<file path="config.mk">
export PLATFORM = ihp-sg13g2
export DESIGN_NAME = ifmap_fill_ctrl
export DESIGN_NICKNAME = d
export VERILOG_FILES = /design/src/rtl/ifmap_pkg.sv /design/src/rtl/ifmap_lane_credit.sv /design/src/rtl/ifmap_fill_ctrl.sv
export SDC_FILE = /design/constraint.sdc
export NUM_CORES = 2
export LEC_CHECK = 0
export BUFFER_PORTS_ARGS = -buffer_cell sg13g2_buf_4
export CAP_MARGIN = 15
export CORE_MARGIN = 24
export CORE_UTILIZATION = 60
export DETAILED_ROUTE_END_ITERATION = 10
export PLACE_DENSITY = 0.8
export SLEW_MARGIN = 20
export SYNTH_ARGS = -nofsm -noshare
export SYNTH_HDL_FRONTEND = slang
export SYNTH_SLANG_ARGS = --single-unit
export TNS_END_PERCENT = 1
</file>
<file path="constraint.sdc">
create_clock -name clk -period 3.61 [get_ports clk]
set_input_delay 0.5415 -clock clk [delete_from_list [all_inputs] [get_ports clk]]
set_output_delay 0.5415 -clock clk [all_outputs]
set_load 0.02 [all_outputs]
</file>
<file path="src/rtl/ifmap_pkg.sv">
// ifmap_pkg: shared sizing constants, FSM encoding and helpers
// for the input-feature-map FIFO fill controller.
package ifmap_pkg;

    localparam int NUM_FIFOS  = 32;
    localparam int FIFO_DEPTH = 4;
    localparam int DATA_WIDTH = 32;
    localparam int LANE_CFG_W = 6;
    localparam int WORDS_W    = 16;
    localparam int TOTAL_W    = LANE_CFG_W + WORDS_W;

    typedef enum logic [1:0] {
        ST_IDLE,
        ST_FILL,
        ST_DRAIN,
        ST_DONE
    } state_t;

    function automatic logic [LANE_CFG_W-1:0] clamp_lanes(
        input logic [LANE_CFG_W-1:0] req,
        input logic [LANE_CFG_W-1:0] max_lanes
    );
        return (req > max_lanes) ? max_lanes : req;
    endfunction

endpackage

</file>
<file path="src/rtl/ifmap_lane_credit.sv">
// ifmap_lane_credit: write credit and saturating pop counter
// for a single ifmap FIFO lane.
module ifmap_lane_credit
    import ifmap_pkg::*;
#(
    parameter int FIFO_DEPTH = ifmap_pkg::FIFO_DEPTH
) (
    input  logic               clk,
    input  logic               rst,
    input  logic               clr,
    input  logic               take,
    input  logic               pop_ok,
    input  logic               count_en,
    input  logic [WORDS_W-1:0] words,
    output logic               has_credit,
    output logic               fin
);

    localparam int CR_W = $clog2(FIFO_DEPTH + 1);
    localparam logic [CR_W-1:0] FULL_CREDIT = CR_W'(FIFO_DEPTH);

    logic [CR_W-1:0]    credit_q;
    logic [CR_W-1:0]    credit_d;
    logic [WORDS_W-1:0] cnt_q;
    logic [WORDS_W-1:0] cnt_d;

    // A take and a pop in the same cycle cancel out.
    always_comb begin
        credit_d = credit_q;
        unique case (1'b1)
            take && !pop_ok:
                credit_d = credit_q - CR_W'(1);
            pop_ok && !take && (credit_q != FULL_CREDIT):
                credit_d = credit_q + CR_W'(1);
            default: ;
        endcase
    end

    always_comb begin
        cnt_d = cnt_q;
        if (clr) begin
            cnt_d = '0;
        end else if (count_en && pop_ok && (cnt_q != words)) begin
            cnt_d = cnt_q + WORDS_W'(1);
        end
    end

    // fin looks at the next count so DONE follows the last pop directly.
    assign has_credit = (credit_q != '0);
    assign fin        = (cnt_d == words);

    always_ff @(posedge clk) begin
        if (rst) begin
            credit_q <= FULL_CREDIT;
            cnt_q    <= '0;
        end else begin
            credit_q <= credit_d;
            cnt_q    <= cnt_d;
        end
    end

endmodule

</file>
<file path="src/rtl/ifmap_fill_ctrl.sv">
// ifmap_fill_ctrl: distributes a GLB read stream round-robin
// into per-lane ifmap FIFOs under credit-based flow control.
module ifmap_fill_ctrl
    import ifmap_pkg::*;
#(
    parameter int NUM_FIFOS  = ifmap_pkg::NUM_FIFOS,
    parameter int FIFO_DEPTH = ifmap_pkg::FIFO_DEPTH,
    parameter int DATA_WIDTH = ifmap_pkg::DATA_WIDTH
) (
    input  logic                                 clk,
    input  logic                                 rst,
    input  logic                                 start,
    input  logic [LANE_CFG_W-1:0]                cfg_lanes,
    input  logic [WORDS_W-1:0]                   cfg_words,
    input  logic                                 rd_valid,
    input  logic [DATA_WIDTH-1:0]                rd_data,
    output logic                                 rd_ready,
    output logic [NUM_FIFOS-1:0]                 push,
    output logic [NUM_FIFOS-1:0][DATA_WIDTH-1:0] push_data,
    input  logic [NUM_FIFOS-1:0]                 pop,
    input  logic [NUM_FIFOS-1:0]                 not_empty,
    output logic                                 busy,
    output logic                                 done
);

    localparam int LANE_W = (NUM_FIFOS > 1) ? $clog2(NUM_FIFOS) : 1;
    localparam logic [LANE_CFG_W-1:0] MAX_LANES = LANE_CFG_W'(NUM_FIFOS);

    state_t                  state_q;
    state_t                  state_d;
    logic [LANE_CFG_W-1:0]   lanes_q;
    logic [WORDS_W-1:0]      words_q;
    logic [TOTAL_W-1:0]      total_q;
    logic [TOTAL_W-1:0]      hs_cnt_q;
    logic [LANE_W-1:0]       lane_q;
    logic [LANE_CFG_W-1:0]   lanes_req;
    logic                    accept;
    logic                    hs;
    logic                    last_hs;
    logic                    lane_wrap;
    logic                    all_fin;
    logic [NUM_FIFOS-1:0]    has_credit;
    logic [NUM_FIFOS-1:0]    fin;
    logic [NUM_FIFOS-1:0]    active;
    logic [NUM_FIFOS-1:0]    take;

    assign lanes_req = clamp_lanes(cfg_lanes, MAX_LANES);
    assign accept    = (state_q == ST_IDLE) && start;
    assign rd_ready  = (state_q == ST_FILL) && has_credit[lane_q];
    assign hs        = rd_valid && rd_ready;
    assign last_hs   = hs && ((hs_cnt_q + TOTAL_W'(1)) == total_q);
    assign lane_wrap = (LANE_CFG_W'(lane_q) == (lanes_q - LANE_CFG_W'(1)));
    assign all_fin   = &(fin | ~active);
    assign busy      = (state_q == ST_FILL) || (state_q == ST_DRAIN);
    assign done      = (state_q == ST_DONE);

    always_comb begin
        state_d = state_q;
        unique case (state_q)
            ST_IDLE: begin
                if (start) begin
                    if ((cfg_lanes == '0) || (cfg_words == '0)) begin
                        state_d = ST_DONE;
                    end else begin
                        state_d = ST_FILL;
                    end
                end
            end
            ST_FILL:  if (last_hs) state_d = ST_DRAIN;
            ST_DRAIN: if (all_fin) state_d = ST_DONE;
            ST_DONE:  state_d = ST_IDLE;
            default:  state_d = ST_IDLE;
        endcase
    end

    always_ff @(posedge clk) begin
        if (rst) begin
            state_q   <= ST_IDLE;
            lanes_q   <= '0;
            words_q   <= '0;
            total_q   <= '0;
            hs_cnt_q  <= '0;
            lane_q    <= '0;
            push      <= '0;
            push_data <= '0;
        end else begin
            state_q <= state_d;
            push    <= '0;
            if (accept) begin
                lanes_q  <= lanes_req;
                words_q  <= cfg_words;
                total_q  <= TOTAL_W'(lanes_req) * TOTAL_W'(cfg_words);
                hs_cnt_q <= '0;
                lane_q   <= '0;
            end
            if (hs) begin
                push[lane_q]      <= 1'b1;
                push_data[lane_q] <= rd_data;
                hs_cnt_q          <= hs_cnt_q + TOTAL_W'(1);
                lane_q            <= lane_wrap ? '0 : lane_q + LANE_W'(1);
            end
        end
    end

    for (genvar i = 0; i < NUM_FIFOS; i++) begin : g_lane
        assign active[i] = (LANE_CFG_W'(i) < lanes_q);
        assign take[i]   = hs && (lane_q == LANE_W'(i));

        ifmap_lane_credit #(
            .FIFO_DEPTH(FIFO_DEPTH)
        ) u_credit (
            .clk        (clk),
            .rst        (rst),
            .clr        (accept),
            .take       (take[i]),
            .pop_ok     (pop[i] & not_empty[i]),
            .count_en   (busy & active[i]),
            .words      (words_q),
            .has_credit (has_credit[i]),
            .fin        (fin[i])
        );
    end

endmodule

</file>
==> flow_summary_export.csv <==
group,metric,value,unit
hold_path,min-delay-start,"cfg_words[1]",
sta,tightest_slew,1.10,ns
synth,yosysWarnings,1,
grt,track_usage,0.195,
finish,final_cell_area,232000,um^2
placed_design,port_buffers,1180,
worst_setup_path,cp_max_fo,8,
synth,syn_avg_cell_area,14.6,um^2
synth,synthesis.area,191000,um^2
sta,drv_fanout,2,
worst_setup_path,reg2reg_depth,21,
sta,drv_slew,0,
route,viasPerCell,6.52,
finish,final_common_cell,"nand2_1",
floorplanning,dieHeight,613,um
finish,layout.nets,16300,
clock_network,clock_latency,0.50,ns
worst_setup_path,end_kind,"flop",
clock_network,cts_tree,"done",
grt,grt_pass1_wl,833000,um
clock_network,root_buffer,"buf_16",
finish,most-common-layout-cells,"nand2_1, tiehi, dfrbpq_1",
placed_design,hpwlAfterDp,478000,um
route,drt_wl_total,596000,um
sta,fin_crit_sh,0.999,
placed_design,place_area,219000,um^2
route,wire_per_inst,36.7,um
worst_setup_path,worst-setup-path-type,"flop to flop",
power_and_ir_drop,total_power,46.6,mW
hold_path,hold_end,"words_q[1]",
grt,grt_pass1_vias,96200,
floorplanning,design.core.area,316000,um^2
sta,setup_viol,0,
finish,syn2layout_area_growth,21.4,%
route,vias,106000,
synth,synthCells,13100,
worst_setup_path,r2r_start,"lanes_q[1]",
flow_run,max_cap_violations,0,
sta,tns,0,ns
clock_network,cts_buffer_depth,4,
sta,rsz0062_at_grt,"true",
finish,layout-drive-gt1-share,0.118,
route,ant_nets,0,
sta,clock.fmax,277,MHz
floorplanning,initial_utilization,0.606,
clock_network,cts_buffers,266,
floorplanning,rows,148,
hold_path,min_path_cells,3,
clock_network,htree_levels,5,
synth,ys_seq_area_frac,0.444,
placed_design,globalplace.congestion,0.663,
grt,grt_most_used_layer,"Metal2",
status,violations,"max-fanout violations",
hold_path,min-delay-path-class,"input port to flop",
grt,overflow,0,
route,drt-pass1-iter-count,5,
worst_setup_path,regToRegEndpoint,"state_q[0]",
synth,ys_ff_latch,1736,
floorplanning,dieArea,376000,um^2
worst_setup_path,required,3.90,ns
grt,grt_util_metal2,0.455,
grt,groute.layer.metal3.usage,0.301,
worst_setup_path,r2r_slack,0.005,ns
power_and_ir_drop,power_density,201,nW/um^2
floorplanning,die_x,613,um
floorplanning,taps,0,
route,drtIter0Drc,10700,
synth,yosysUniqueCellTypes,42,
power_and_ir_drop,vdd_drop_max,11.5,mV
floorplanning,pin_count,1181,
sta,max_slew_margin,0.563,
clock_network,cts_hold_buf,0,
sta,fin_worst_skew,0.0711,ns
power_and_ir_drop,leakagePower,6750,nW
route,drcViolationCount,0,
synth,ys.flop_type,"dfrbpq_1",
status,status,"finished with violations",
clock_network,clkTransAtPathRegs,0.03,ns
sta,period_needed,3.60,ns
clock_network,cts_sinks,1736,
sta,timing.hold.ws,0.272,ns
worst_setup_path,critical_path_arrival,3.90,ns
sta,hold_viol,0,
finish,fillers,13900,
worst_setup_path,start_kind,"flop",
grt,antenna_found_initial,6,
grt,use_metal4,0.0381,
grt,grt_max_degree,17,
[power breakdown]
| part | switching (mW) | internal [mW] | total [mW] |
|---|---|---|---|
| Clock | 6.06 | 11.0 | 17.1 |
| Sequential | 0.0452 | 26.1 | 26.1 |
| Combinational | 2.38 | 1.02 | 3.40 |
[per-layer routing]
metal	routed length [um]	part of all wire	vias to the layer above
Metal1	-	-	48600
Metal2	264000	0.44	49600
Metal3	255000	0.43	7290
Metal4	72500	0.12	340
Metal5	5000	0.0084	-
[how the worst max path moves through the flow]
stage	start	end	slack [ns]	cells past startpoint
after detailed placement	start	state_q[0]	-0.22	20
after CTS	words_q[1]	state_q[0]	-0.03	21
after global routing	words_q[1]	state_q[0]	-0.16	20
after global placement	start	state_q[0]	-0.24	20
final	lanes_q[1]	state_q[0]	0.005	21
after floorplan	not_empty[9]	state_q[0]	0.56	21
[stage by stage]
stage	setup slack [ns]	cells	utilization
6_report	0.00502	16200	0.736
2_1_floorplan	0.561	14800	-
4_1_cts	-0.0338	16200	0.733
3_5_place_dp	-0.225	15900	0.693
3_3_place_gp	-0.240	15900	0.693
5_1_grt	-0.156	16200	0.736
[critical path: stages (launching register included)]
cell	delay, ns
dfrbpq_1	0.18
buf_1	0.16
and2_1	0.14
buf_1	0.16
a21oi_1	0.20
or3_1	0.20
nor4_1	0.18
nand4_1	0.25
nor3_2	0.15
and3_2	0.22
xnor2_1	0.14
nor2_1	0.10
o21ai_1	0.08
a21oi_1	0.08
a221oi_1	0.11
nor4_2	0.20
nor2_2	0.10
nor4_2	0.22
buf_2	0.15
and4_1	0.21
nand4_1	0.12
o21ai_1	0.11
[flip-flops by register name (all words and copies together) (netlist names)]
name and cells:
push_data 1024, g_lane.u_credit.cnt_q 512, g_lane.u_credit.credit_q 96, push 32, hs_cnt_q 22, total_q 21
words_q 16, lanes_q 6, lane_q 5, state_q 2
[cell usage after synthesis, drive strengths merged (147+ instances only)]
library cell | count | area [um^2]
buf | 1701 | 15300
nand2 | 2710 | 19700
dfrbpq | 1736 | 85000
inv | 220 | 1210
nor2 | 1144 | 8330
nand2b | 147 | 1330
a21oi | 1392 | 12700
xnor2 | 962 | 14000
nor4 | 151 | 1940
o21ai | 594 | 5390
a22oi | 158 | 1710
xor2 | 410 | 5950
nor3 | 434 | 4080
nand3 | 251 | 2280
nand4 | 211 | 2300
[what timing repair did]
action,CTS,global route
hold endpoints to repair,0,0
resized for setup,7,83
endpoints found under the setup margin,3,588
setup buffers,2,55
pin swaps,0,62
[kinds of logic (layout without fill, tap and decap cells)]
family	count (synthesis)	after routing	synth area share
other cells	1	1742	0.0000379
buf+inv	1921	3332	0.0864
simple gates	5659	5659	0.244
flops	1736	1736	0.444
compound gates	2329	2329	0.116
xor+xnor	1372	1372	0.104
mux	54	54	0.00554
[area by class of cell]
| cell class | instances | area [um^2] | area share |
|---|---|---|---|
| timing repair buffer | 2839 | 30900 | 0.133 |
| antenna | 6 | 32.7 | 0.000141 |
| sequential | 1736 | 85000 | 0.366 |
| multi-input combinational | 9414 | 90200 | 0.388 |
| inverter | 220 | 1210 | 0.00522 |
| clock buffer | 273 | 12400 | 0.0533 |
| tie | 1736 | 12600 | 0.0542 |
(Power assumes the default switching activity.)
